File: src/rtl/sdram_pkg.sv
// Shared definitions for the SDRAM controller: command encodings, address
// field positions and the read/write sequencer state encoding.
package sdram_pkg;

  localparam logic [3:0] CMD_NOP    = 4'b0111;
  localparam logic [3:0] CMD_ACTIVE = 4'b0011;
  localparam logic [3:0] CMD_READ   = 4'b0101;
  localparam logic [3:0] CMD_BSTOP  = 4'b0110;
  localparam logic [3:0] CMD_PRE    = 4'b0010;

  localparam int BANK_HI = 23;
  localparam int BANK_LO = 22;
  localparam int ROW_HI  = 21;
  localparam int ROW_LO  = 9;
  localparam int COL_HI  = 8;
  localparam int COL_LO  = 0;

  localparam logic [9:0] MAX_BURST = 10'd512;

  typedef logic [2:0] state_t;

  localparam state_t ST_IDLE    = 3'd0;
  localparam state_t ST_ACTIVE  = 3'd1;
  localparam state_t ST_TRCD    = 3'd2;
  localparam state_t ST_READ    = 3'd3;
  localparam state_t ST_RD_DATA = 3'd4;
  localparam state_t ST_PRE     = 3'd5;
  localparam state_t ST_TRP     = 3'd6;
  localparam state_t ST_END     = 3'd7;

endpackage

File: src/rtl/sdram_read.sv
// Read-side command sequencer: ACTIVE, full-page READ, BURST STOP, PRECHARGE,
// with registered capture of the SDRAM data bus and a per-beat rd_ack strobe.
module sdram_read
  import sdram_pkg::*;
#(
  parameter int TRCD_CLK = 2,
  parameter int TRP_CLK  = 2,
  parameter int CL_CLK   = 3
) (
  input  logic        sys_clk,
  input  logic        sys_rst,
  input  logic        init_end,
  input  logic        rd_en,
  input  logic [23:0] rd_addr,
  input  logic [9:0]  rd_burst_len,
  input  logic [15:0] sdram_dq,
  output logic        rd_ack,
  output logic        rd_end,
  output logic [3:0]  read_cmd,
  output logic [1:0]  read_ba,
  output logic [12:0] read_addr,
  output logic [15:0] rd_sdram_data
);

  localparam logic [9:0] CL        = 10'(CL_CLK);
  localparam logic [3:0] TRCD_LAST = 4'(TRCD_CLK - 2);
  localparam logic [3:0] TRP_LAST  = 4'(TRP_CLK - 2);

  function automatic logic [9:0] clamp_len(input logic [9:0] len);
    return (len > MAX_BURST) ? MAX_BURST : len;
  endfunction

  state_t      state;
  state_t      state_nxt;
  logic [3:0]  wait_cnt;
  logic [9:0]  cyc_cnt;
  logic [9:0]  burst_len;
  logic [9:0]  req_len;
  logic [9:0]  last_cnt;
  logic [1:0]  bank;
  logic [12:0] row;
  logic [8:0]  col;
  logic        accept;

  assign req_len  = clamp_len(rd_burst_len);
  // END also accepts, so a held request restarts with no idle bubble.
  assign accept   = init_end && rd_en && (state == ST_IDLE || state == ST_END);
  assign last_cnt = burst_len + CL;

  always_comb begin
    state_nxt = state;
    case (state)
      ST_IDLE, ST_END: begin
        if (accept) state_nxt = (req_len == 10'd0) ? ST_END : ST_ACTIVE;
        else        state_nxt = ST_IDLE;
      end
      ST_ACTIVE:  state_nxt = (TRCD_CLK > 1) ? ST_TRCD : ST_READ;
      ST_TRCD:    if (wait_cnt == TRCD_LAST) state_nxt = ST_READ;
      ST_READ:    state_nxt = ST_RD_DATA;
      ST_RD_DATA: if (cyc_cnt == last_cnt) state_nxt = ST_PRE;
      ST_PRE:     state_nxt = (TRP_CLK > 1) ? ST_TRP : ST_END;
      ST_TRP:     if (wait_cnt == TRP_LAST) state_nxt = ST_END;
      default:    state_nxt = ST_IDLE;
    endcase
  end

  always_ff @(posedge sys_clk or posedge sys_rst) begin
    if (sys_rst) begin
      state         <= ST_IDLE;
      wait_cnt      <= 4'd0;
      cyc_cnt       <= 10'd0;
      rd_sdram_data <= 16'd0;
    end else begin
      state         <= state_nxt;
      wait_cnt      <= (state_nxt != state) ? 4'd0 : wait_cnt + 4'd1;
      rd_sdram_data <= sdram_dq;
      // cyc_cnt equals the number of cycles elapsed since the READ command.
      if (state == ST_READ)         cyc_cnt <= 10'd1;
      else if (state == ST_RD_DATA) cyc_cnt <= cyc_cnt + 10'd1;
      else                          cyc_cnt <= 10'd0;
    end
  end

  always_ff @(posedge sys_clk) begin
    if (accept) begin
      bank      <= rd_addr[BANK_HI:BANK_LO];
      row       <= rd_addr[ROW_HI:ROW_LO];
      col       <= rd_addr[COL_HI:COL_LO];
      burst_len <= req_len;
    end
  end

  always_comb begin
    read_cmd  = CMD_NOP;
    read_ba   = 2'b11;
    read_addr = 13'h1fff;
    case (state)
      ST_ACTIVE: begin
        read_cmd  = CMD_ACTIVE;
        read_ba   = bank;
        read_addr = row;
      end
      ST_READ: begin
        read_cmd  = CMD_READ;
        read_ba   = bank;
        read_addr = {4'b0000, col};
      end
      ST_RD_DATA: if (cyc_cnt == burst_len) read_cmd = CMD_BSTOP;
      ST_PRE: begin
        read_cmd  = CMD_PRE;
        read_ba   = bank;
        read_addr = 13'h0000;
      end
      default: ;
    endcase
  end

  // Beat k is on the bus at READ+CL+k and leaves the capture register one cycle later.
  assign rd_ack = (state == ST_RD_DATA) && (cyc_cnt > CL) && (cyc_cnt <= last_cnt);
  assign rd_end = (state == ST_END);

endmodule
File: config.mk
export PLATFORM = asap7
export DESIGN_NAME = sdram_read
export DESIGN_NICKNAME = d
export VERILOG_FILES = /design/src/rtl/sdram_pkg.sv /design/src/rtl/sdram_read.sv
export SDC_FILE = /design/constraint.sdc
export NUM_CORES = 1
export LEC_CHECK = 0
export ABC_CLOCK_PERIOD_IN_PS = 275
export BUFFER_PORTS_ARGS = -buffer_cell BUFx2_ASAP7_75t_R
export CAP_MARGIN = 5
export CORE_ASPECT_RATIO = 0.5
export CORE_UTILIZATION = 55
export CORNER = BC
export CTS_CLUSTER_DIAMETER = 25
export CTS_CLUSTER_SIZE = 10
export DETAILED_ROUTE_END_ITERATION = 7
export PLACE_DENSITY = 0.81
export SYNTH_ARGS = -nofsm -noshare
export SYNTH_HDL_FRONTEND = slang
export SYNTH_SLANG_ARGS = --single-unit
File: constraint.sdc
# times in ps, capacitances in fF
create_clock -name sys_clk -period 275 [get_ports sys_clk]
set_clock_uncertainty 10 [all_clocks]
set_input_delay 13.75 -clock sys_clk [delete_from_list [all_inputs] [get_ports sys_clk]]
set_output_delay 13.75 -clock sys_clk [all_outputs]
set_load 2 [all_outputs]
==> results of run 1 <==
## critical path: stages, from the launching register on
cell and delay (ps):
DFFHQNx2 49, AO211x2 22, OR5x1 38, BUFx3 19, NAND2x1 8, AO21x1 14
AND4x1 22, AO32x1 18, BUFx3 14
## final cells by class
cell class                      count  share of cell area [%]
Tap cell                           48                    1.88
Inverter                           39                    2.31
Clock buffer                       12                    2.29
Clock inverter                      4                   0.471
Multi-Input combinational cell    242                    32.8
Tie cell                           34                    2.00
Sequential cell                    67                    30.2
Timing Repair Buffer              281                    28.0
## registers in the layout, summed over array words and instances, names as in the netlist
name / count
rd_sdram_data: 16
row: 13
burst_len: 10
cyc_cnt: 10
col: 9
wait_cnt: 4
state: 3
bank: 2
## where the power goes
| part | switching [uW] | internal, uW |
|---|---|---|
| combinational | 408 | 509 |
| clock | 147 | 171 |
| sequential | 103 | 524 |
## routing by layer
metal  share of wire, %  wire, um  vias up  track usage (%)
M7                    0         0        -                0
M6                    0         0        0                0
M5                  4.1        55        0             3.40
M4                   10       137       66             4.39
M3                   52       701      373             23.5
M2                   33       444     2502             22.6
M1                    -         -     1817                -
## per-stage QoR
stage / total power, uW / instances / cell area, um2 / utilization [%]
2_1_floorplan: 1290 / 409 / 52.3 / -
6_report: 1860 / 727 / 74.4 / 84.7
4_1_cts: 1820 / 671 / 70.3 / 80.0
5_1_grt: 1910 / 727 / 74.4 / 84.7
3_5_place_dp: 1380 / 535 / 59.3 / 67.5
3_3_place_gp: 1370 / 535 / 59.3 / 67.5
## path summary, 6_finish.rpt
check	startpoint	to	slack, ps
setup reg to reg	cyc_cnt[3]$_DFF_PP0_	wait_cnt[1]$_DFF_PP0_	29
hold reg to reg	wait_cnt[2]$_DFF_PP0_	wait_cnt[2]$_DFF_PP0_	43
hold / removal	sdram_dq[8]	rd_sdram_data[8]$_DFF_PP0_	1
min in group asynchronous	sys_rst	rd_sdram_data[7]$_DFF_PP0_	4
setup / recovery	burst_len[0]$_DFFE_PP_	rd_ack	-3
max in group asynchronous	sys_rst	wait_cnt[0]$_DFF_PP0_	215
## cells by family after synthesis
family / synth area share, %
AOI/OAI and AO/OA: 19.8
buffers and inverters: 7.93
DFF: 44.0
adders and majority gates: 0.258
xor gates and xnor gates: 5.35
other: 0.172
and+or+nand+nor: 22.5
## layout by cell type, fill, tap and decap left out, types with 10 or more instances in the layout
| cell type | n |
|---|---|
| AND3x1 | 20 |
| BUFx2 | 257 |
| TIEHIx1 | 33 |
| NAND2x1 | 25 |
| BUFx3 | 24 |
| AND2x2 | 10 |
| AO21x1 | 58 |
| OA21x2 | 15 |
| DFFHQNx1 | 33 |
| OR3x1 | 14 |
| DFFASRHQNx1 | 33 |
| INVx1 | 38 |
| NOR2x1 | 29 |
## timing repair
item,CTS,global route
endpoints found under the hold margin,53,24
gates resized for setup,5,0
hold buffers,113,56
pin swaps,4,2
setup buffers,7,0
setup endpoints to repair,3,1
==> results.txt, run 1 <==
Fin crit period: 278 ps
Worst slew pin tran: 207 ps
Grt total ovfl: 0
Register area share after synthesis: 44.0%
Final #Nets: 728
LEAKAGE: 0.0438 uW
Largest net degree at the start of global routing: 36
Mapped Area: 50.9 um2
Hold depth: 5
Unrepaired setup endpoints after global routing: true
Chip width: 15.6 um
Post-synth cell types: 38
Seq cells post-synth: 67
Worst VDD drop: 0.00803 V
CTS HTree Levels: 3
# IOs: 91
Critical Path RT: 251 ps
Post-synthesis cell count: 377
Fraction of registers with async set/reset: 49.3%
Number of cell rows: 24
Initial core utilization: 58.0%
Routed Antenna Nets: 0
Seq. cell area: 22.4 um2
Setup WS post-layout: -2.60 ps
TritonCTS clock tree: done
Share of cells above drive strength 1: 52.9%
Fill cells: 331
Diode count: 0
Startpoint types: flop
First-pass GRT wire length: 1960 um
Max-slew headroom: 35.2%
Synth Flop Type: DFFHQNx1
Initial detailed-routing violation count: 104
DRC: 0
Count leader, synth: AO21x1
Status: finished with violations
Final worst-path cycle share: 101%
Peak Freq: 3600 MHz
Max-Cap Viols: 0
Hold WS: 0.979 ps
Failing checks: setup timing
Hold Vio Cnt, Final: 0
Synth area leader: DFFASRHQNx1
Worst-Skew Late Latency: 48 ps
Critical path peak fanout: 4
CP Class: flop to output pin
Clk slew on worst S/H paths: 19 ps
Area Overhead vs Synth: 46.0%
Die Y: 8.81 um
CTS buffer count: 9
Total track usage: 11.1%
HPWL Detailed: 724 um
Vias per inst: 6.54
R2R cell count: 7
Die area: 137 um2
IO Port Bufs: 89
Critical Path AT: 254 ps
WL final: 1340 um
Core ar.: 87.8 um2
Max-slew violations: 0
Setup Viol. Count Final: 1
Post-synthesis area per instance: 0.135 um2
Multi-input gate area: 24.4 um2
Vias: 4,758
Yosys warns: 1
Final TNS setup: -2.60 ps
Setup WS pre-CTS: 20.1 ps
Endpoint class of the critical path: output pin
CTS max path bufs: 2
Initial DRT Pass Iterations: 2
Hold crit path type: primary input to flop
DR WL/cell: 1.84 um
Pwr Density: 25,000 mW/mm2
CTS root buf: BUFx4
Top cell types by occurrence after synthesis: AO21x1, INVx1, DFFHQNx1, DFFASRHQNx1, NOR2x1
Vias in the first global route: 4,185
GP Congestion: 0.528
Synth area leaders: DFFASRHQNx1, DFFHQNx1, AO21x1
Clock sink count: 67
Synth top area share: 24.6%
No activity file was read; power rests on OpenSTA's default activity.
==> run 2, diff against run 1 <==
CORE_ASPECT_RATIO = 1.4   (was 0.5)
==> run 2 against run 1 <==
Effect of this change:
- via count is 1.0% lower
- clock-buffer cell count up 2
- sequential power is 0.6% higher
- hold slack gained 0.79 ps
- die area decreased by 1.3%
- first-iteration DRC count shrank 11%
- critical path type unchanged
- the run now ends clean
- maximum frequency is 3.2% higher
- global-route usage about the same
- total power is 0.25% higher
- setup slack gained 8.7 ps
- flip-flop and latch count stayed put
==> results.txt, run 2 (synthesized netlist as in run 1, its figures left out) <==
Clk slew on worst S/H paths: 19 ps (about the same)
Number of cell rows: 41 (was 24)
DRC: 0 (unchanged)
CTS root buf: BUFx4 (unchanged)
Hold Vio Cnt, Final: 0 (unchanged)
# IOs: 91 (unchanged)
Status: finished, final reports clean (was finished with violations)
Setup WS post-layout: 6.05 ps (was -2.60 ps)
WL final: 1360 um (was 1340 um)
Grt total ovfl: 0 (unchanged)
Final worst-path cycle share: 97.8% (was 101%)
Max-slew headroom: 37.0% (was 35.2%)
Largest Register: rd_sdram_data (unchanged)
Worst VDD drop: 0.00914 V (was 0.00803 V)
Non-Filler Instances: 761 (was 727)
Setup WS pre-CTS: 30.6 ps (was 20.1 ps)
Unrepaired setup endpoints after global routing: true (unchanged)
Pwr Density: 24,700 mW/mm2 (was 25,000 mW/mm2)
Chip width: 10.1 um (was 15.6 um)
Final #Nets: 728 (unchanged)
Critical Path RT: 251 ps (about the same)
CTS HTree Levels: 3 (unchanged)
Critical Path AT: 245 ps (was 254 ps)
Vias: 4,710 (was 4,758)
Area Overhead vs Synth: 48.1% (was 46.0%)
Core ar.: 89.7 um2 (was 87.8 um2)
Setup Viol. Count Final: 0 (was 1)
Startpoint types: flop (unchanged)
Max-Cap Viols: 0 (unchanged)
Worst slew pin tran: 202 ps (was 207 ps)
Max-slew violations: 0 (unchanged)
Max reg flops: 16 (unchanged)
Endpoint class of the critical path: output pin (unchanged)
CTS max path bufs: 2 (unchanged)
Initial core utilization: 56.8% (was 58.0%)
Worst-Skew Late Latency: 47 ps (was 48 ps)
Die Y: 13.4 um (was 8.81 um)
Fin crit period: 269 ps (was 278 ps)
Final TNS setup: 0 ps (was -2.60 ps)
GP Congestion: 0.601 (was 0.528)
HPWL Detailed: 763 um (was 724 um)
CTS buffer count: 9 (unchanged)
Routed Antenna Nets: 0 (unchanged)
First-pass GRT wire length: 1910 um (was 1960 um)
Most frequent cells in the layout: BUFx2, AO21x1, INVx1 (unchanged)
Final instance area: 75.5 um2 (was 74.4 um2)
DR WL/cell: 1.79 um (was 1.84 um)
Clock sink count: 67 (unchanged)
Placed inst area: 60.4 um2 (was 59.3 um2)
Die area: 136 um2 (was 137 um2)
Hold WS: 1.77 ps (was 0.979 ps)
LEAKAGE: 0.0441 uW (was 0.0438 uW)
Initial detailed-routing violation count: 93 (was 104)
Diode count: 0 (unchanged)
IO Port Bufs: 89 (unchanged)
Vias per inst: 6.19 (was 6.54)
Total track usage: 11.1% (about the same)
Initial DRT Pass Iterations: 4 (was 2)
Top Registers: rd_sdram_data x16, row x13 (unchanged)
Vias in the first global route: 4,436 (was 4,185)
CP Class: flop to output pin (unchanged)
Dpl cells: 570 (was 535)
Share of cells above drive strength 1: 52.9% (unchanged)
Peak Freq: 3720 MHz (was 3600 MHz)
Most common cell after layout, fill and taps aside: BUFx2 (unchanged)
Critical path peak fanout: 4 (unchanged)
Hold crit path type: primary input to flop (unchanged)
TritonCTS clock tree: done (unchanged)
Largest net degree at the start of global routing: 60 (was 36)
==> run 2: cell types whose count changed in the layout (fill, tap and decap cells not counted), sizes merged <==
cell	delta
BUF	+2
INV	-2
==> run 2: final timing paths <==
check	slack, ps	cells past startpoint	startpoint	end
setup / recovery	6	7	burst_len[1]$_DFFE_PP_	rd_ack
hold / removal	2	5	sdram_dq[11]	rd_sdram_data[11]$_DFF_PP0_
setup reg to reg	29	7	cyc_cnt[3]$_DFF_PP0_	wait_cnt[3]$_DFF_PP0_
hold reg to reg	45	2	wait_cnt[2]$_DFF_PP0_	wait_cnt[2]$_DFF_PP0_
max in group asynchronous	215	2	sys_rst	state[0]$_DFF_PP0_
min in group asynchronous	3	2	sys_rst	rd_sdram_data[4]$_DFF_PP0_
==> run 2: what timing repair did <==
item	CTS	global route
setup buffers	2	5
gates cloned	0	0
gates resized for setup	3	3
endpoints found under the setup margin	1	1
endpoints found under the hold margin	53	21
hold buffers	119	49
pin swaps	2	4
==> run 2: power by group <==
group / switching (uW) / internal (uW) / leakage (uW)
Clock: 142 / 174 / 0.00169
Sequential: 106 / 525 / 0.00905
Combinational: 409 / 511 / 0.0333
==> run 2: critical path, stage by stage, from the launching register on <==
cell and delay [ps]:
DFFHQNx1 45, AO211x2 22, OR5x1 37, AO21x1 23, AO211x2 20, AO21x1 16, AO32x1 21, BUFx3 14
==> run 2: final cells by class <==
type,count,area [um2]
multi-input combinational,242,24.4
sequential,67,22.4
timing repair buffer,281,21.0
fill,349,14.2
tap,82,2.39
clock buffer,14,1.85
inverter,39,1.72
tie,34,1.49
clock inverter,2,0.190
==> run 2: stage by stage <==
step	util, %	power, uW
2_1_floorplan	-	1290
3_3_place_gp	67.4	1380
3_5_place_dp	67.4	1390
4_1_cts	79.6	1810
5_1_grt	84.2	1920
6_report	84.2	1870
==> run 2: routing by layer <==
layer	global-route usage, %	up-vias	wire length [um]
M7	0	-	0
M6	0	0	0
M5	4.86	0	80
M4	4.93	77	131
M3	24.7	319	758
M2	19.4	2497	391
M1	-	1817	-
==> run 3, diff against run 2 <==
BUFFER_PORTS_ARGS = unset   (was -buffer_cell BUFx2_ASAP7_75t_R)
CORE_MARGIN = 2   (was unset)
CORE_UTILIZATION = 60   (was 55)
DONT_BUFFER_PORTS = 1   (was unset)
PLACE_DENSITY = 0.77   (was 0.81)
==> run 3 against run 2 <==
Effect of this change:
- die area rose by 29%
- clock-buffer cell count fell by 3
- the run now ends with hold timing, setup timing unresolved
- global-route usage is 3.3 points lower
- critical path depth did not move
- clock power fell by 26%
- setup slack worse by 6.4 ps
- sequential power about the same
- combinational power grew 3.8%
- maximum frequency is 2.3% lower
- wire length is 13% higher
- largest power group unchanged
==> results.txt, run 3 (synthesized netlist as in run 1, its figures left out) <==
Total track usage: 7.85% (was 11.1%)
Clock sink count: 67 (unchanged)
HPWL Detailed: 802 um (was 763 um)
DRC: 0 (unchanged)
CTS buffer count: 9 (unchanged)
Critical path peak fanout: 6 (was 4)
IO Port Bufs: 0 (was 89)
CTS max path bufs: 2 (unchanged)
CTS root buf: BUFx2 (was BUFx4)
Initial DRT Pass Iterations: 4 (unchanged)
CP Class: flop to output pin (unchanged)
Final #Nets: 696 (was 728)
WL final: 1540 um (was 1360 um)
Status: finished with violations (was finished, final reports clean)
First-pass GRT wire length: 1790 um (was 1910 um)
Number of cell rows: 39 (was 41)
Largest Register: rd_sdram_data (unchanged)
Unrepaired setup endpoints after global routing: true (unchanged)
Setup WS pre-CTS: 26.0 ps (was 30.6 ps)
Max-slew headroom: 37.6% (was 37.0%)
Top Registers: rd_sdram_data x16, row x13 (unchanged)
# IOs: 91 (unchanged)
Critical-path top delay cell: DFFHQNx1 (unchanged)
Worst VDD drop: 0.00830 V (was 0.00914 V)
Largest net degree at the start of global routing: 60 (unchanged)
Sw power: 686 uW (was 657 uW)
Pwr Density: 25,100 mW/mm2 (was 24,700 mW/mm2)
CP Launch Point: burst_len[1]$_DFFE_PP_ (unchanged)
Initial detailed-routing violation count: 114 (was 93)
Hold crit path type: primary input to flop (unchanged)
Int Pwr: 1130 uW (was 1210 uW)
Reg2Reg Setup Slack: 18 ps (was 29 ps)
Net Sw Frac: 37.7% (was 35.2%)
Critical Path AT: 252 ps (was 245 ps)
Max reg flops: 16 (unchanged)
Worst-Skew Late Latency: 49 ps (was 47 ps)
Setup WS post-layout: -0.309 ps (was 6.05 ps)
Multi-input gate area: 24.4 um2 (unchanged)
Share of cells above drive strength 1: 50.4% (was 52.9%)
Fill cells: 270 (was 349)
Most frequent cells in the layout: BUFx2, AO21x1, INVx1 (unchanged)
Max-Cap Viols: 0 (unchanged)
Max-slew violations: 0 (unchanged)
R2R cell count: 8 (was 7)
Clk slew on worst S/H paths: 30 ps (was 19 ps)
Startpoint types: flop (unchanged)
Hold Vio Cnt, Final: 7 (was 0)
Vias: 4,743 (was 4,710)
TritonCTS clock tree: done (unchanged)
Vias in the first global route: 3,799 (was 4,436)
Worst slew pin tran: 200 ps (was 202 ps)
Seq. cell area: 22.4 um2 (unchanged)
Initial core utilization: 62.7% (was 56.8%)
Final worst-path cycle share: 100% (was 97.8%)
Reg2reg end: burst_len[6]$_DFFE_PP_ (was wait_cnt[3]$_DFF_PP0_)
Comb power frac: 52.5% (was 49.3%)
LEAKAGE: 0.0411 uW (was 0.0441 uW)
Routed Antenna Nets: 0 (unchanged)
Vias per inst: 6.54 (was 6.19)
Setup Viol. Count Final: 1 (was 0)
Worst setup path end: rd_ack (unchanged)
Diode count: 0 (unchanged)
CTS HTree Levels: 3 (unchanged)
Fin crit period: 275 ps (was 269 ps)
DR WL/cell: 2.13 um (was 1.79 um)
Hold WS: -25.6 ps (was 1.77 ps)
Most common cell after layout, fill and taps aside: BUFx2 (unchanged)
Sequential share of power: 34.6% (was 33.8%)
Area Overhead vs Synth: 42.0% (was 48.1%)
Worst reg2reg startpoint: state[1]$_DFF_PP0_ (was cyc_cnt[3]$_DFF_PP0_)
Grt total ovfl: 0 (unchanged)
Core ar.: 81.3 um2 (was 89.7 um2)
CP max stage delay: 47 ps (was 45 ps)
Die Y: 14.9 um (was 13.4 um)
GP Congestion: 0.600 (was 0.601)
Chip width: 11.8 um (was 10.1 um)
Failing checks: hold timing, setup timing
Peak Freq: 3630 MHz (was 3720 MHz)
Cells along the critical path: BUFx3, AOI211x1, AND3x2, XNOR2x2, AO211x2, AO21x1, AO32x1 (was AO211x2, OR5x1, AO21x1, AO211x2, AO21x1, AO32x1, BUFx3)
Endpoint class of the critical path: output pin (unchanged)
Clock power share: 12.9% (was 16.9%)
Die area: 176 um2 (was 136 um2)
Critical Path RT: 251 ps (about the same)
-- run 3: cell type report --
| type | count | share of cell area [%] |
|---|---|---|
| clock inverter | 5 | 0.584 |
| clock buffer | 11 | 1.33 |
| tap | 78 | 3.14 |
| inverter | 39 | 2.36 |
| tie | 34 | 2.06 |
| timing repair buffer | 249 | 25.8 |
| sequential | 67 | 31.0 |
| multi-input combinational | 242 | 33.8 |
-- run 3: worst min-delay path by stage --
stage	end	slack [ps]	start	cells past startpoint
CTS	rd_sdram_data[7]$_DFF_PP0_	-50	sdram_dq[7]	1
floorplan	rd_sdram_data[0]$_DFF_PP0_	-6	sdram_dq[0]	0
finish	rd_sdram_data[6]$_DFF_PP0_	-26	sdram_dq[6]	3
global route	rd_sdram_data[6]$_DFF_PP0_	-28	sdram_dq[6]	3
global placement	rd_sdram_data[7]$_DFF_PP0_	-6	sdram_dq[7]	0
detailed placement	rd_sdram_data[13]$_DFF_PP0_	-6	sdram_dq[13]	0
-- run 3: through the flow --
| step | power (uW) | util [%] | instances | cell area (um2) | setup TNS, ps |
|---|---|---|---|---|---|
| floorplan | 1290 | - | 409 | 52.3 | 0 |
| global placement | 1330 | 66.2 | 477 | 53.8 | 0 |
| detailed placement | 1340 | 66.2 | 477 | 53.8 | 0 |
| CTS | 1690 | 77.3 | 596 | 62.9 | 0 |
| global route | 1860 | 89.0 | 725 | 72.3 | -7.15 |
| finish | 1820 | 89.0 | 725 | 72.3 | -0.309 |
-- run 3: power groups by stage --
stage               clock (uW)  sequential, uW  combinational (uW)
global route               243             633                 985
floorplan                    0             620                 667
CTS                        228             620                 844
finish                     234             629                 955
detailed placement           0             633                 706
global placement             0             631                 699
-- run 3: timing repair --
item / in CTS / in global routing
hold buffers: 101 / 123
hold endpoints to repair: 86 / 46
setup buffers: 2 / 6
gates resized for setup: 3 / 0
pin swaps: 1 / 2
setup endpoints to repair: 1 / 1
-- run 3: routing by layer --
metal | up-vias | routed length, um | track usage, %
M7 | - | 0 | 0
M6 | 0 | 0 | 0
M5 | 0 | 91 | 3.77
M4 | 96 | 168 | 4.26
M3 | 392 | 866 | 17.6
M2 | 2502 | 416 | 12.5
M1 | 1753 | - | -
-- run 3: critical path, delay by kind of cell, from the launching register on --
family,cells,cell delay (ps)
buffers and inverters,1,21
xor gates and xnor gates,1,27
and+or+nand+nor,1,27
AOI/OAI and AO/OA,4,79
DFF,1,47
